File: config.mk
export PLATFORM = asap7
export DESIGN_NAME = mmio_write_dispatch
export DESIGN_NICKNAME = d
export VERILOG_FILES = /design/src/rtl/mmio_write_dispatch.sv
export SDC_FILE = /design/constraint.sdc
export NUM_CORES = 1
export LEC_CHECK = 0
export BUFFER_PORTS_ARGS = -buffer_cell BUFx2_ASAP7_75t_R
export CAP_MARGIN = 20
export CORE_ASPECT_RATIO = 1.2
export CORE_MARGIN = 2.5
export CORE_UTILIZATION = 54
export CORNER = BC
export DETAILED_ROUTE_END_ITERATION = 7
export PLACE_DENSITY = 0.86
export SYNTH_ARGS = -nofsm -noshare
export SYNTH_HDL_FRONTEND = slang
export SYNTH_SLANG_ARGS = --single-unit
export TNS_END_PERCENT = 30
File: constraint.sdc
# times in ps, capacitances in fF
create_clock -name clk -period 620 [get_ports clk]
set_input_delay 124 -clock clk [delete_from_list [all_inputs] [get_ports clk]]
set_output_delay 124 -clock clk [all_outputs]
set_load 5 [all_outputs]
File: src/rtl/mmio_write_dispatch.sv
// Store-address decoder and buffered write dispatcher: routes MEM-stage stores to DMEM or to
// one of NUM_CH one-entry peripheral buffers. Optional unmapped-write counter: WSEL_ERRCNT_EN.
module mmio_write_dispatch #(
  parameter int          NUM_CH    = 6,
  parameter logic [11:0] BASE_ADDR = 12'h800,
  parameter int          DATA_W    = 32
) (
  input  logic                     clk,
  input  logic                     rst,
  input  logic [31:0]              addr,
  input  logic [DATA_W-1:0]        wdata,
  input  logic                     we,
  output logic                     dmem_we,
  output logic                     stall,
  output logic [NUM_CH-1:0]        ch_valid,
  output logic [NUM_CH*DATA_W-1:0] ch_data,
  input  logic [NUM_CH-1:0]        ch_ready,
  output logic                     busy,
  input  logic                     err_clr,
  output logic [15:0]              err_cnt,
  output logic                     err_irq
);

  localparam logic [12:0] CH_SPAN = 13'(NUM_CH * 4);

  logic [11:0]       offset;
  logic [5:0]        ch_idx;
  logic              periph;
  logic              hit;
  logic [NUM_CH-1:0] sel;
  logic [NUM_CH-1:0] accept;
  logic [NUM_CH-1:0] transfer;

  // Handshake: a channel entry moves to the peripheral on any cycle where ch_valid[i] and
  // ch_ready[i] are both high; ch_data[i] holds steady while ch_valid[i] is high. A new store
  // may refill the entry in the very cycle it drains, so a ready peripheral sees no bubble.
  always_comb begin
    offset   = addr[11:0] - BASE_ADDR;
    ch_idx   = offset[7:2];
    periph   = addr[11];
    hit      = periph && (offset[1:0] == 2'b00) && ({1'b0, offset} < CH_SPAN);
    sel      = '0;
    for (int i = 0; i < NUM_CH; i++) begin
      sel[i] = hit && (ch_idx == 6'(i));
    end
    transfer = ch_valid & ch_ready;
    accept   = we ? (sel & (~ch_valid | ch_ready)) : '0;
    stall    = we && (|(sel & ch_valid & ~ch_ready));
    dmem_we  = we && !periph;
  end

  always_ff @(posedge clk or posedge rst) begin
    if (rst) begin
      ch_valid <= '0;
      ch_data  <= '0;
    end else begin
      for (int i = 0; i < NUM_CH; i++) begin
        if (accept[i]) begin
          ch_valid[i]                  <= 1'b1;
          ch_data[i*DATA_W +: DATA_W]  <= wdata;
        end else if (transfer[i]) begin
          ch_valid[i] <= 1'b0;
        end
      end
    end
  end

  assign busy = |ch_valid;

`ifdef WSEL_ERRCNT_EN
  logic unmapped;
  assign unmapped = we && periph && !hit;

  // err_clr has priority over a same-cycle unmapped store.
  always_ff @(posedge clk or posedge rst) begin
    if (rst) begin
      err_cnt <= '0;
      err_irq <= 1'b0;
    end else if (err_clr) begin
      err_cnt <= '0;
      err_irq <= 1'b0;
    end else if (unmapped) begin
      if (err_cnt != 16'hFFFF) err_cnt <= err_cnt + 16'd1;
      err_irq <= 1'b1;
    end
  end
`else
  assign err_cnt = '0;
  assign err_irq = 1'b0;
`endif

  logic unused_bits;
  assign unused_bits = ^{addr[31:12], err_clr};

endmodule

==> impl_metrics.tcl <==
set metrics [dict create \
    routed-wl-m3_um 1510 \
    skew_ps 4.15 \
    post_cts_resized 0 \
    seqPwrFrac_pct 48.4 \
    crit_slowest_cell "OR3x2" \
    core_um2 239 \
    drc 0 \
    htree_levels 4 \
    port_buffers 253 \
    hold_viol_final 0 \
    grt-ovfl-total 0 \
    ys_seq_area_share_pct 56.5 \
    p_int_uw 624 \
    via_per_inst 6.23 \
    peakVddDrop_v 0.00285 \
    crit_family "simple AND/OR/NAND/NOR gates" \
    setup_violations 0 \
    clk_pin_slew_ps 17 \
    finalNetCount 1399 \
    post-cts-setup-buffers 0 \
    netlist_area_um2 133 \
    power.switching_uw 222 \
    numCtsBuffers 17 \
    startpoint_type "input port" \
    tritoncts "built" \
    fp.dieW_um 19.3 \
    grt_pass1_wl_um 4750 \
    synth_cell_types 23 \
    die_y_um 22.2 \
    crit_arrival_ps 290 \
    synth.top_cell.area_share_pct 56.5 \
    cap_violations 0 \
    postSynthCellCount 894 \
    n_antenna_cell 0 \
    synth.area.top_cells "DFFASRHQNx1 (56%), OA21x2 (15%), NAND2x1 (13%), INVx1 (6.7%), BUFx12f (2.4%)" \
    yosys_warnings 1 \
    crit_path_end_kind "output port" \
    path_buf_inv 2 \
    hold_class "register to register" \
    instances_no_fill 1462 \
    drt_iter0_markers 241 \
    syn_area_per_cell_um2 0.149 \
    required_ps 496 \
    comb_power_share_pct 5.3 \
    timing.fmax_mhz 2420 \
    dr_total_vias 9113 \
    status "complete, but fails checks" \
    rows 62 \
    worstMarginPinSlew_ps 377 \
    grt_pass1_vias 8244 \
    syn2layout_area_growth_pct 22.4 \
    die_area_um2 429 \
    slew_headroom_pct -17.8 \
    tns_ps 0 \
    cts-root-buf "BUFx4" \
    power.density_nw_per_um2 5200 \
    violations "slew limit" \
    yosys.area.top_type "DFFASRHQNx1" \
    final_core_util_pct 68.2 \
    place_area_um2 157 \
    max_stage_delay_ps 31 \
    grt_max_degree 116 \
    drive_above_1_share_pct 36.9 \
    stdcell_area_um2 163 \
    wl_per_cell_um 2.17 \
    min_period_ps 414 \
    fin_ws_ps 206 \
    swShare_pct 26.2 \
    globalplace.congestion 0.537 \
    drv_slew 49 \
    worst-setup-path-type "input port to output port" \
    dp_hpwl_um 2410 \
    ctsHoldBuffers 0 \
    clk_latency_ps 63 \
    track_usage_pct 8.86 \
    critPathMostFrequentCell "BUFx2" \
    clk_path_buf_depth 2 \
    p_leak_nw 107 \
    postRouteAntennaNets 0 \
    power_uw 846 \
    rsz0062_at_grt "no" \
    synth-seq-cells 198 \
    path_cells "BUFx2 -> OR3x2 -> OR3x1 -> OA33x2 -> OR4x1 -> AOI21x1 -> BUFx2" \
    post-place-ws_ps 206 \
    start_util_pct 55.7 \
    timing.final.crit_share_pct 66.7 \
    first_pass_iters 4 \
    route.layer.m2.wl_um 987 \
    wl_m4_um 489 \
    clkPwrFrac_pct 46.3 \
    timing.hold.ws_ps 48.2 \
    io_pins 292 \
    path_max_fanout 7 \
    clock_sinks 198 \
    drt_wl_total_um 3180 \
    place_inst 1430 \
]
==> cells in the final DEF, fill, tap and decap left out, drive strengths merged <==
master and instances:
AOI21 1, CKINVDC 1, OR3 6, AND2 1, DFFASRHQN 198, NOR3 2
BUF 281, OA21 192, TIEHI 198, AND4 2, OR5 9, OR4 7
AO21 6, NAND2 192, AND3 1, INV 215, TIELO 17, NOR2 8
OA33 1
==> cells in the mapped netlist (all sizes together) <==
library cell and count:
AND3 1, INV 206, AOI21 1, TIEHI 1, OA21 192, DFFASRHQN 198
AND4 2, NOR3 2, TIELO 1, OR3 6, NAND2 192, OR5 9
AND2 1, OR4 7, AO21 6, OA33 1, BUF 60, NOR2 8
==> power groups by stage <==
stage	logic [mW]	clock network (mW)	registers [mW]
2_1_floorplan	0.0289	0	0.430
3_3_place_gp	0.0440	0	0.419
3_5_place_dp	0.0442	0	0.419
4_1_cts	0.0442	0.394	0.409
5_1_grt	0.0481	0.407	0.409
6_report	0.0450	0.392	0.410
==> layout make-up <==
type | instances | area, um2
fillers | 1251 | 76.0
tie cells | 215 | 9.40
repair buffers | 259 | 19.0
well taps | 124 | 3.62
inverters | 206 | 9.05
flip-flops and latches | 198 | 75.1
multi-input cells | 428 | 41.0
clock inverters | 10 | 1.18
clock buffers | 22 | 4.36
==> logic make-up after synthesis <==
logic type	synth area share, %
other	0.0658
AO/OA/AOI/OAI	15.3
flip-flops	56.5
AND/OR/NAND/NOR	15.4
buffers and inverters	12.7
==> final timing paths <==
path,start,endpoint,slack [ps],cells past startpoint
setup / recovery,addr[7],stall,206,7
hold / removal,ch_data[67],ch_data[67],48,2
setup reg to reg,ch_valid[3],ch_data[112],313,4
hold reg to reg,ch_data[67],ch_data[67],48,2
max in group asynchronous,rst,ch_data[137],400,3
min in group asynchronous,rst,ch_data[151],68,2
==> sequential cells by signal (all words and copies together), names as in the netlist <==
name and cells:
ch_data 192, ch_valid 6
==> worst min-delay path, stage by stage (launching register included) <==
cell and delay (ps):
DFFASRHQNx1 43, NAND2x1 7, OA21x2 12
==> per-layer routing <==
layer	global-route usage, %	part of all wire, %	vias to the layer above
M1	-	-	3329
M2	17.1	31	4989
M3	17.5	47	644
M4	5.93	15	151
M5	3.16	6.0	0
M6	0	0	0
M7	0	0	-
(Power assumes the default switching activity.)
